## config.mk

```make
export PLATFORM = asap7
export DESIGN_NAME = led_framebuf
export DESIGN_NICKNAME = d
export VERILOG_FILES = /design/src/rtl/led_pkg.sv /design/src/rtl/led_framebuf.sv
export SDC_FILE = /design/constraint.sdc
export NUM_CORES = 1
export LEC_CHECK = 0
export BUFFER_PORTS_ARGS = -buffer_cell BUFx4_ASAP7_75t_R
export CORE_MARGIN = 1.5
export CORE_UTILIZATION = 40
export CORNER = WC
export CTS_CLUSTER_DIAMETER = 20
export CTS_CLUSTER_SIZE = 14
export DETAILED_ROUTE_END_ITERATION = 12
export GPL_TIMING_DRIVEN = 0
export SLEW_MARGIN = 20
export SYNTH_ARGS = -nofsm -noshare
export SYNTH_HDL_FRONTEND = slang
export SYNTH_SLANG_ARGS = --single-unit
```

## constraint.sdc

```tcl
# times in ps, capacitances in fF
create_clock -name clk -period 460 [get_ports clk]
set_clock_uncertainty 10 [all_clocks]
set_input_delay 92 -clock clk [delete_from_list [all_inputs] [get_ports clk]]
set_output_delay 92 -clock clk [all_outputs]
set_load 0.5 [all_outputs]
```

## src/rtl/led_pkg.sv

```systemverilog
// Shared constants, state encoding and byte-lane mapping for the LED frame buffer.
package led_pkg;

    localparam int unsigned LED_FB_BYTES = 32;
    localparam int unsigned LED_ADDR_W   = 5;
    localparam int unsigned LED_ROWS     = 8;
    localparam int unsigned LED_DEVS     = 4;

    typedef enum logic [0:0] {
        ST_IDLE,
        ST_CLEAR
    } led_state_e;

    // Byte 0 sits in the top bits so the frame reads MSB-first along the chain.
    function automatic logic [7:0] byte_lsb(input logic [LED_ADDR_W-1:0] addr);
        return 8'd248 - {addr, 3'b000};
    endfunction

endpackage

```

## src/rtl/led_framebuf.sv

```systemverilog
// Double-buffered 256-bit frame store with sequenced clear and atomic commit.
// Define LED_FB_READBACK_EN to add the registered shadow readback port.
module led_framebuf
    import led_pkg::*;
#(
    parameter logic [7:0] BLANK       = 8'h00,
    parameter bit         AUTO_COMMIT = 1'b0
) (
    input  logic                  clk,
    input  logic                  rst_n,
    input  logic                  wr_valid,
    output logic                  wr_ready,
    input  logic [LED_ADDR_W-1:0] wr_addr,
    input  logic [7:0]            wr_data,
    input  logic                  commit,
    input  logic                  clear,
    output logic                  busy,
    output logic [255:0]          fb_out,
    output logic [7:0]            frame_cnt
`ifdef LED_FB_READBACK_EN
    ,
    input  logic [LED_ADDR_W-1:0] rd_addr,
    output logic [7:0]            rd_data
`endif
);

    led_state_e            state_q, state_d;
    logic [LED_ADDR_W-1:0] ptr_q, ptr_d;
    logic [255:0]          shadow_q, shadow_d;
    logic [255:0]          fb_q, fb_d;
    logic                  pending_q, pending_d;
    logic [7:0]            cnt_q, cnt_d;
    logic                  commit_fire;

    always_comb begin
        state_d     = state_q;
        ptr_d       = ptr_q;
        shadow_d    = shadow_q;
        fb_d        = fb_q;
        pending_d   = pending_q;
        cnt_d       = cnt_q;
        commit_fire = 1'b0;
        wr_ready    = 1'b0;
        busy        = 1'b0;

        unique case (state_q)
            ST_IDLE: begin
                wr_ready = 1'b1;
                busy     = pending_q;
                if (clear) begin
                    // Clear wins over a same-cycle write; a same-cycle commit waits for it.
                    state_d   = ST_CLEAR;
                    ptr_d     = '0;
                    pending_d = commit;
                end else begin
                    if (wr_valid) begin
                        shadow_d[byte_lsb(wr_addr) +: 8] = wr_data;
                    end
                    commit_fire = commit | pending_q;
                    pending_d   = 1'b0;
                end
            end
            ST_CLEAR: begin
                busy                           = 1'b1;
                shadow_d[byte_lsb(ptr_q) +: 8] = BLANK;
                ptr_d                          = ptr_q + 5'd1;
                if (commit) begin
                    pending_d = 1'b1;
                end
                if (ptr_q == 5'(LED_FB_BYTES - 1)) begin
                    // Merged pending commit lands with the final blank byte, so the
                    // first IDLE cycle already shows the blank frame.
                    state_d     = ST_IDLE;
                    commit_fire = pending_q | commit | AUTO_COMMIT;
                    pending_d   = 1'b0;
                end
            end
            default: state_d = ST_IDLE;
        endcase

        if (commit_fire) begin
            fb_d  = shadow_d;
            cnt_d = cnt_q + 8'd1;
        end
    end

    always_ff @(posedge clk or negedge rst_n) begin
        if (!rst_n) begin
            state_q   <= ST_IDLE;
            ptr_q     <= '0;
            shadow_q  <= {LED_FB_BYTES{BLANK}};
            fb_q      <= {LED_FB_BYTES{BLANK}};
            pending_q <= 1'b0;
            cnt_q     <= 8'd0;
        end else begin
            state_q   <= state_d;
            ptr_q     <= ptr_d;
            shadow_q  <= shadow_d;
            fb_q      <= fb_d;
            pending_q <= pending_d;
            cnt_q     <= cnt_d;
        end
    end

    assign fb_out    = fb_q;
    assign frame_cnt = cnt_q;

`ifdef LED_FB_READBACK_EN
    logic [7:0] rd_data_q;

    // Reads the pre-write shadow, so a same-cycle write returns the old byte.
    always_ff @(posedge clk or negedge rst_n) begin
        if (!rst_n) begin
            rd_data_q <= 8'h00;
        end else begin
            rd_data_q <= shadow_q[byte_lsb(rd_addr) +: 8];
        end
    end

    assign rd_data = rd_data_q;
`endif

endmodule
```

==> results of run 1 <==
[state kept, by name (all words and copies together) (netlist names)]
name and count:
pending_q 1, fb_out 256, state_q 1, frame_cnt 8, ptr_q 5, shadow_q 256
[timing repair]
item / CTS / global route
endpoints found under the setup margin: 355 / 472
gates resized for setup: 163 / 33
cloned: 9 / 2
hold buffers: 3 / 0
hold endpoints to repair: 51 / 0
setup buffers: 29 / 5
pin swaps: 16 / 6
[through the flow]
step	util, %	hold slack, ps	instances
6_report	50.32	12.99	3601
5_1_grt	50.32	5.628	3601
4_1_cts	50.11	8.573	3596
3_5_place_dp	47.54	69.18	3510
3_3_place_gp	47.14	68.41	3502
2_1_floorplan	-	53.75	2947
[cell families (layout without fill, tap and decap cells)]
family	count (synthesis)	count (layout)
AO/OA/AOI/OAI	655	655
XOR/XNOR	8	8
buffers and inverters	637	1013
flip-flops	527	527
other	1	527
AND/OR/NAND/NOR	593	593
[per-layer routing]
metal | up-vias | global-route usage (%) | wire, um
M7 | - | 0 | 3
M6 | 6 | 0 | 0
M5 | 6 | 3.095 | 471
M4 | 361 | 4.213 | 1439
M3 | 2357 | 23.97 | 5525
M2 | 15783 | 27.55 | 3975
M1 | 9173 | - | -
[Yosys cell counts (5+ instances only)]
| master | count | area, sq um |
|---|---|---|
| AND5x1 | 13 | 1.516 |
| NOR2x1 | 32 | 2.799 |
| AND2x2 | 182 | 15.92 |
| OA211x2 | 66 | 7.698 |
| BUFx3 | 70 | 6.124 |
| OR4x1 | 37 | 3.776 |
| BUFx2 | 154 | 11.23 |
| OR3x1 | 60 | 5.249 |
| AO22x1 | 14 | 1.837 |
| DFFASRHQNx1 | 527 | 199.8 |
| AO21x2 | 5 | 0.5103 |
| OAI22x1 | 56 | 8.165 |
| AO221x1 | 10 | 1.458 |
| OR2x2 | 17 | 1.487 |
| AND4x1 | 33 | 3.368 |
| AO32x1 | 49 | 5.715 |
| BUFx6f | 12 | 1.750 |
| OAI21x1 | 64 | 7.465 |
| AOI21x1 | 30 | 3.499 |
| BUFx12f | 13 | 3.412 |
| AND3x1 | 40 | 3.499 |
| OA21x2 | 143 | 14.59 |
| XNOR2x2 | 7 | 1.123 |
| OA22x2 | 8 | 1.166 |
| BUFx4f | 6 | 0.6998 |
| NAND2x2 | 6 | 0.8748 |
| INVx1 | 378 | 16.53 |
| AOI211x1 | 16 | 2.799 |
| OR5x1 | 12 | 1.400 |
| AO222x2 | 5 | 0.8748 |
| AO21x1 | 182 | 15.92 |
| NAND2x1 | 154 | 13.47 |
[layout make-up]
cell class / instances / area, sq um
tie cells: 527 / 23.05
clock buffers: 44 / 13.38
well taps: 278 / 8.106
fillers: 4653 / 451.0
flip-flops and latches: 527 / 199.8
multi-input cells: 1256 / 129.4
inverters: 382 / 16.81
clock inverters: 3 / 0.6124
repair buffers: 333 / 38.17
plain buffers: 251 / 27.59
[how the worst max path moves through the flow]
stage	startpoint	end	slack, ps	cells past startpoint
after CTS	state_q	busy	-78	7
after detailed placement	state_q	busy	-129	7
final	state_q	fb_out[221]	-88	11
after floorplan	ptr_q[3]	fb_out[233]	-13	8
after global placement	rst_n	fb_out[59]	-558	1
after global routing	state_q	fb_out[39]	-92	11
[power groups by stage]
stage / clock network, mW / logic [mW] / registers, mW
global route: 0.916 / 1.31 / 1.40
detailed placement: 0 / 1.19 / 1.40
global placement: 0 / 1.18 / 1.41
CTS: 0.880 / 1.25 / 1.39
finish: 0.874 / 1.25 / 1.38
floorplan: 0 / 0.739 / 1.37
[worst register-to-register path, stage delays in order, from the launching register on]
cell	delay (ps)
DFFASRHQNx1	93
BUFx6f	37
BUFx6f	32
INVx3	15
BUFx6f	31
AO22x2	45
AO21x2	57
BUFx12f	41
BUFx16f	42
BUFx12f	52
NAND2x1	21
OA21x2	35
==> results.md, run 1 <==
- Buffers added on ports: 277
- Worst min-delay path startpoint: commit
- Dominant combinational cell family by area after synthesis: compound AO/OA/AOI/OAI gates
- Depth of the worst hold-timing path: 3
- Adder-cell share of the synthesized area: 0%
- FF-to-FF End: fb_out[221]
- Top Ports: 284
- Status: finished, violations left
- Maximum VDD drop: 3025 uV
- Global-route wire length before repair: 16.14 mm
- Overall Power: 3.513 mW
- Number of failing setup endpoints in the final timing report: 460
- Effective utilization at floorplan: 40.59%
- Maximum fanout along the worst path: 10
- Total track usage: about an eighth
- Compound-cell area share of the yosys netlist: 19.81%
- CTS tree: done
- Critical register-to-register path startpoint: state_q
- Via count of the routed design: 27686
- Largest net degree at the start of global routing: 85
- Core footprint: approximately 910 sq um
- Async set-or-reset flop fraction in the synthesized netlist: 100.0%
- Dpl cell area: 431.6 sq um
- Number of H-tree levels: 2
- Final slew viol count: 0
- Die Ht: 33.35 um
- Top flip-flop cell by instance count after synthesis: DFFASRHQNx1
- Post-synthesis cell type count: 47
- Buffers from clock root to sink, at most: 3
- GRT Residual Overflow: 0
- Layout overhead on the synthesized area: 23.98%
- Peak Freq: 1825 MHz
- Drt via density: 7.688
- Most common cell on crit path: BUFx6f
- DR DRC count: 0
- Routed wirelength normalized by instance count: 3.170 um
- Static Leak: around 5500 nW
- Endpoint of the worst hold path: pending_q
- Post-Synthesis Cells: 2421
- Fin nets: 3339
- Number of global-route vias before repair: 23993
- Classification of the worst setup path: reg2reg
- Hold violation count in the final report: 0
- Power share of the sequential group: between 30% and 40%
- Design Area, Final: approximately 460 sq um
- Violated checks: setup timing
- Total power divided by cell area: slightly below 8000 nW/um^2
- CTS root buffer: BUFx8
- Family with the most delay on the worst path: buffers and inverters
- Total clock buffers created by CTS: 43
- Parity-gate share of the synthesized area counting xor and xnor cells: 0.3521%
- Fraction of final layout cells with drive strength greater than 1: 33.01%
- Iteration-0 DRC Markers: 797
- Total clock sinks: ~530
- Setup repair after global routing missed its margin: true
- Flip-flop and latch count after synthesis: 527
- Normalized max-slew margin: 34.05%
- Clk slew on worst S/H paths: 20 ps
- Syn Area/Cell: approximately 0.15 sq um
- Sequential share of the synthesized area: 54.21%
- Die ar.: 1112 sq um
- Crit. End Element: flip-flop
- Arrival time at the worst endpoint: 639 ps
- Antenna Nets Post-Route: 0
- Internal Dissipation: 2.421 mW
- Number of inserted diodes: 0
- Fraction of power consumed by combinational cells: about 36%
- # Max-Cap Violations: 0
- Data required time at the worst endpoint: 551 ps
- Setup TNS Final: -20582 ps
- Fraction of the cycle the final worst path needs: 119.1%
- Worst path bufs/invs: 7
- Commonest cells after routing, fill and taps aside: DFFASRHQNx1 (527), TIEHIx1 (527), INVx1 (377)
- HPWL after detailed placement: 8.335 mm
- CP startpoint kind: flip-flop
- Min Clock Period, post-route: 547.9 ps
- Synth Warn #: 1
- Pre-antenna DRT Iters: 5
- Cell-by-cell trace of the critical path: BUFx6f > BUFx6f > INVx3 > BUFx6f > AO22x2 > AO21x2 > BUFx12f > BUFx16f > BUFx12f > NAND2x1 > OA21x2
- Setup WS post-layout: -87.90 ps
- Final wirelength: 11.42 mm
- Last weighted congestion value of the routability-driven placer: 0.6259
- Total number of placement rows: 111
- Post-synthesis cell area: 368.5 sq um
- DP Worst Slack: -128.6 ps
- Number of cells traversed by the worst register-to-register path: 11
- Clk Latency, worst-skew pair: around 140 ps
- Power dissipated by switching net loads: 1.086 mW
- Die extent in x: 33.35 um
- Simple-Gate Fraction of Synth Area: about 15%
- Switching portion of total power: a little under a third
- Slowest stage delay, CP: 93 ps
- Path category of the worst min-delay check: in2reg
- Least-Margin Pin Slew: 211.0 ps
- Clock network fraction of design power: between 20 and 25%
- Worst path slowest cell: DFFASRHQNx1
- R2r setup slk: -88 ps
Note: power is estimated with default switching activity, not from simulation.
==> run 2, diff against run 1 <==
TNS_END_PERCENT = 10   (was default)
==> results.md, run 2 (synthesized netlist as in run 1, its figures left out) <==
- Depth of the worst hold-timing path: 3 (unchanged)
- Clk Latency, worst-skew pair: 146 ps (+5 ps)
- FF-to-FF End: fb_out[44]
- Overall Power: 3.513 mW (about the same)
- Fraction of the cycle the final worst path needs: 117.9% (-1.2 points)
- Clk slew on worst S/H paths: 20 ps (about the same)
- Cell-by-cell trace of the critical path: BUFx6f > BUFx6f > INVx3 > BUFx6f > AO22x2 > AO21x2 > BUFx12f > BUFx12f > BUFx6f > BUFx12f > NAND2x1 > OA21x2
- Effective utilization at floorplan: 40.59% (unchanged)
- M4 layer wire length in the routed design: 1.429 mm (-0.69%)
- Critical path capture point: fb_out[44]
- Die extent in x: 33.35 um (unchanged)
- Number of inserted diodes: 0 (unchanged)
- Routed wl M3: 5.538 mm (+0.24%)
- Number of H-tree levels: 2 (unchanged)
- GRT Residual Overflow: 0 (unchanged)
- Fraction of final layout cells with drive strength greater than 1: 33.27% (+0.26 points)
- Routed wirelength normalized by instance count: 3.172 um (about the same)
- Total track usage: 11.91% (-0.070 points)
- Number of failing setup endpoints in the final timing report: 420 (-8.7%)
- Final wirelength: 11.43 mm (about the same)
- Total power divided by cell area: 7668 nW/um^2 (-0.26%)
- DP Worst Slack: -146.2 ps (-17.59 ps)
- Die Ht: 33.35 um (unchanged)
- Total clock sinks: 527 (unchanged)
- Final standard cell count with taps included and fillers excluded: 3602 (+0.028%)
- Top Ports: 284 (unchanged)
- Static Leak: 5603 nW (+1.0%)
- CP Depth: 12 (+1)
- R2r setup slk: -82 ps (+6 ps)
- Worst setup path start: state_q
- Data required time at the worst endpoint: 553 ps (+3 ps)
- Setup repair after global routing missed its margin: true
- Core footprint: 907.9 sq um (unchanged)
- Final slew viol count: 0 (unchanged)
- Path category of the worst min-delay check: in2reg
- Slowest stage delay, CP: 92 ps (about the same)
- Pre-antenna DRT Iters: 4 (-1)
- Die ar.: 1112 sq um (unchanged)
- Cell count after placement: 3509 (-0.028%)
- Violated checks: setup timing
- CTS tree: done
- Setup WS post-layout: -82.39 ps (+5.507 ps)
- Wl on M2: 4.000 mm (+0.63%)
- Count of fill cells added during filler insertion: 4528 (-2.7%)
- Arrival time at the worst endpoint: 636 ps (-3 ps)
- Normalized max-slew margin: 41.93% (+7.9 points)
- Hold WS: 17.39 ps (+4.399 ps)
- Critical register-to-register path startpoint: state_q
- Least-Margin Pin Slew: 185.8 ps (-25.20 ps)
- Layout overhead on the synthesized area: 24.31%
- Fin nets: 3340 (+0.030%)
- Maximum VDD drop: 3326 uV (+10%)
- Last weighted congestion value of the routability-driven placer: 0.6283 (+0.38%)
- Number of cells traversed by the worst register-to-register path: 12 (+1)
- Worst path slowest cell: DFFASRHQNx1
- Crit. End Element: flip-flop
- Hold violation count in the final report: 0 (unchanged)
- CTS root buffer: BUFx8
- Iteration-0 DRC Markers: 693 (-13%)
- HPWL after detailed placement: 8.325 mm (-0.12%)
- Buffers from clock root to sink, at most: 3 (unchanged)
- Most common cell on crit path: BUFx6f
- Commonest cells after routing, fill and taps aside: DFFASRHQNx1 (527), TIEHIx1 (527), INVx1 (377)
- Total clock buffers created by CTS: 43 (unchanged)
- Family with the most delay on the worst path: buffers and inverters
- Drt via density: 7.713 (+0.33%)
- CP startpoint kind: flip-flop
- Buffers added on ports: 277 (unchanged)
- Maximum fanout along the worst path: 9 (-1)
- DR DRC count: 0 (unchanged)
- Number of global-route vias before repair: 23949 (-0.18%)
- Worst path bufs/invs: 8 (+1)
- Min Clock Period, post-route: 542.4 ps (-5.507 ps)
- Peak Freq: 1844 MHz (+1.0%)
- Largest net degree at the start of global routing: 79 (-7.1%)
- Status: finished, violations left
- Antenna Nets Post-Route: 0 (unchanged)
- # Max-Cap Violations: 0 (unchanged)
- Total number of placement rows: 111 (unchanged)
- Classification of the worst setup path: reg2reg
- Via count of the routed design: 27784 (+0.35%)
- Global-route wire length before repair: 16.01 mm (-0.82%)
- End-of-flow core utilization: 50.45% (+0.13 points)
run 2: cell types whose count changed in the layout (fill, tap and decap cells not counted), moves of 2 or more:
cell,change
OR4x2,+2
BUFx4f,+2
BUFx16f,-2
BUFx12f,+2
CKINVDCx16,+2
BUFx2,-11
OR4x1,-2
BUFx6f,+9
run 2: how the worst min path moves through the flow:
stage,end,start
after floorplan,fb_out[0],rst_n
after global placement,shadow_q[6],shadow_q[6]
after detailed placement,shadow_q[219],shadow_q[219]
after CTS,pending_q,commit
after global routing,shadow_q[172],wr_data[4]
final,shadow_q[172],wr_data[4]
run 2: timing repair:
action,in CTS,in global routing
cloned,4,4
hold endpoints to repair,55,1
setup buffers,24,10
endpoints found under the setup margin,370,483
hold buffers,3,1
pin swaps,19,43
run 2: metrics by stage:
stage	instance area (sq um)	setup TNS, ps
after floorplan	391.5	-1348
after global placement	427.9	-304966
after detailed placement	431.1	-31061
after CTS	453.7	-18203
after global routing	458.1	-21046
final	458.1	-17579
run 2: cell type report:
class | count | area (sq um) | area share, %
Tie cell | 527 | 23.05 | 5.032
Clock inverter | 4 | 1.108 | 0.2419
Timing Repair Buffer | 330 | 37.21 | 8.123
Buffer | 255 | 29.23 | 6.382
Multi-Input combinational cell | 1256 | 129.7 | 28.32
Tap cell | 278 | 8.106 | 1.770
Clock buffer | 43 | 13.06 | 2.852
Sequential cell | 527 | 199.8 | 43.61
Inverter | 382 | 16.81 | 3.670
run 2: power by group:
| part | switching [mW] | internal, mW | total, mW |
|---|---|---|---|
| Combinational | 0.549 | 0.696 | 1.25 |
| Sequential | 0.148 | 1.23 | 1.38 |
| Clock | 0.396 | 0.484 | 0.880 |
run 2: routing by layer:
metal / track usage, % / part of all wire (%)
M5: 3.006 / 3.9
M4: 3.932 / 13
M2: 27.42 / 35
M3: 24.07 / 48
M7: 0 / 0.044
M6: 0 / 0.079
run 2: tightest hold or removal path, delay by kind of cell:
kind            cells  cell delay (ps)
buf+inv             2               71
compound gates      1               28
==> run 3, diff against run 2 <==
SKIP_CTS_REPAIR_TIMING = 1   (was default)
==> results.md, run 3 (synthesized netlist as in run 1, its figures left out) <==
- Status: finished, violations left
- Violated checks: setup timing
- Number of H-tree levels: 2 (unchanged)
- Total power divided by cell area: 7700 nW/um^2 (+0.42%)
- Total number of placement rows: 111 (unchanged)
- Die ar.: 1112 sq um (unchanged)
- Family with the most delay on the worst path: buffers and inverters
- Layout overhead on the synthesized area: 23.44%
- Final standard cell count with taps included and fillers excluded: 3601 (-0.028%)
- Normalized max-slew margin: 38.74% (-3.2 points)
- GRT Residual Overflow: 0 (unchanged)
- Antenna Nets Post-Route: 0 (unchanged)
- Min Clock Period, post-route: 551.9 ps (+9.554 ps)
- Data required time at the worst endpoint: 358 ps (-195 ps)
- Cell-by-cell trace of the critical path: BUFx6f > BUFx12f > BUFx12f > BUFx12f > BUFx12f > NAND2x2 > BUFx6f
- CTS tree: done
- Number of failing setup endpoints in the final timing report: 450 (+7.1%)
- Classification of the worst setup path: reg2out
- Final slew viol count: 0 (unchanged)
- End-of-flow core utilization: 50.10% (-0.35 points)
- Buffers added on ports: 277 (unchanged)
- R2r setup slk: -84 ps (about the same)
- Slowest stage delay, CP: 98 ps (+6 ps)
- Count of fill cells added during filler insertion: 4529 (+0.022%)
- Pre-antenna DRT Iters: 4 (unchanged)
- Crit. End Element: output pin
- Via count of the routed design: 27714 (-0.25%)
- Global-route wire length before repair: 15.81 mm (-1.2%)
- Routed wirelength normalized by instance count: 3.150 um (-0.70%)
- Fin nets: 3339 (-0.030%)
- Die extent in x: 33.35 um (unchanged)
- DP Worst Slack: -146.2 ps (unchanged)
- Total clock sinks: 527 (unchanged)
- Worst path bufs/invs: 6 (-2)
- HPWL after detailed placement: 8.325 mm (unchanged)
- Path category of the worst min-delay check: in2reg
- Setup WS post-layout: -91.95 ps (-9.554 ps)
- CP startpoint kind: flip-flop
- Least-Margin Pin Slew: 196.0 ps (+10.20 ps)
- Iteration-0 DRC Markers: 706 (+1.9%)
- Total clock buffers created by CTS: 43 (unchanged)
- Number of inserted diodes: 0 (unchanged)
- Peak Freq: 1812 MHz (-1.7%)
- DR DRC count: 0 (unchanged)
- Total track usage: 11.73% (-0.17 points)
- Last weighted congestion value of the routability-driven placer: 0.6283 (unchanged)
- Maximum VDD drop: 3243 uV (-2.5%)
- Number of global-route vias before repair: 23685 (-1.1%)
- Clk Latency, worst-skew pair: 146 ps (about the same)
- Fraction of the cycle the final worst path needs: 120.0% (+2.1 points)
- Cell count after placement: 3509 (unchanged)
- Commonest cells after routing, fill and taps aside: DFFASRHQNx1 (527), TIEHIx1 (527), INVx1 (376)
- Worst path slowest cell: DFFASRHQNx1
- Top Ports: 284 (unchanged)
- Final wirelength: 11.34 mm (-0.73%)
- Buffers from clock root to sink, at most: 3 (unchanged)
- Drt via density: 7.696 (-0.22%)
- Effective utilization at floorplan: 40.59% (unchanged)
- Setup repair after global routing missed its margin: true
- Overall Power: 3.503 mW (-0.28%)
- Hold violation count in the final report: 0 (unchanged)
- Arrival time at the worst endpoint: 450 ps (-186 ps)
- Fraction of final layout cells with drive strength greater than 1: 33.10% (-0.17 points)
- Most common cell on crit path: BUFx12f
- Die Ht: 33.35 um (unchanged)
- CTS root buffer: BUFx8
- Core footprint: 907.9 sq um (unchanged)
- Largest net degree at the start of global routing: 79 (unchanged)
- Clk slew on worst S/H paths: 20 ps (about the same)
- Static Leak: 5477 nW (-2.3%)
- Maximum fanout along the worst path: 7 (-2)
- # Max-Cap Violations: 0 (unchanged)
run 3: per-stage QoR:
stage | hold slack (ps) | area, sq um | setup TNS (ps)
after detailed placement | 69.00 | 431.1 | -31061
after global placement | 68.63 | 427.9 | -304966
final | 17.43 | 454.9 | -19028
after global routing | 6.651 | 454.9 | -23322
after floorplan | 53.75 | 391.5 | -1348
after CTS | -59.84 | 445.3 | -28067
run 3: per-layer routing:
layer	global-route usage, %	wire length, um	vias up
M1	-	-	9174
M2	27.11	3957	15782
M5	2.953	454	4
M4	3.822	1435	359
M7	0	0	-
M6	0	9	0
M3	23.70	5485	2395
run 3: worst min-delay path: stages:
cell and delay [ps]:
BUFx4 35, INVx1 36, OAI22x1 28
run 3: path summary, 6_finish.rpt:
path	start	endpoint	cells after the start
hold reg to reg	shadow_q[152]	shadow_q[152]	1
min in group asynchronous	rst_n	fb_out[2]	4
hold / removal	wr_data[4]	shadow_q[172]	3
setup / recovery	state_q	busy	7
setup reg to reg	state_q	fb_out[7]	11
max in group asynchronous	rst_n	fb_out[150]	6
run 3: final cells by class:
class / count / area [sq um] / area share, %
sequential: 527 / 199.8 / 43.92
tie: 527 / 23.05 / 5.067
tap: 278 / 8.106 / 1.782
timing repair buffer: 329 / 35.66 / 7.840
inverter: 382 / 16.83 / 3.699
buffer: 255 / 27.86 / 6.125
multi-input combinational: 1256 / 129.4 / 28.45
clock inverter: 4 / 1.108 / 0.2436
clock buffer: 43 / 13.06 / 2.872
run 3: where the power goes:
group          internal [mW]  switching [mW]
sequential              1.23           0.150
clock                  0.484           0.396
combinational          0.688           0.546
total                   2.41            1.09
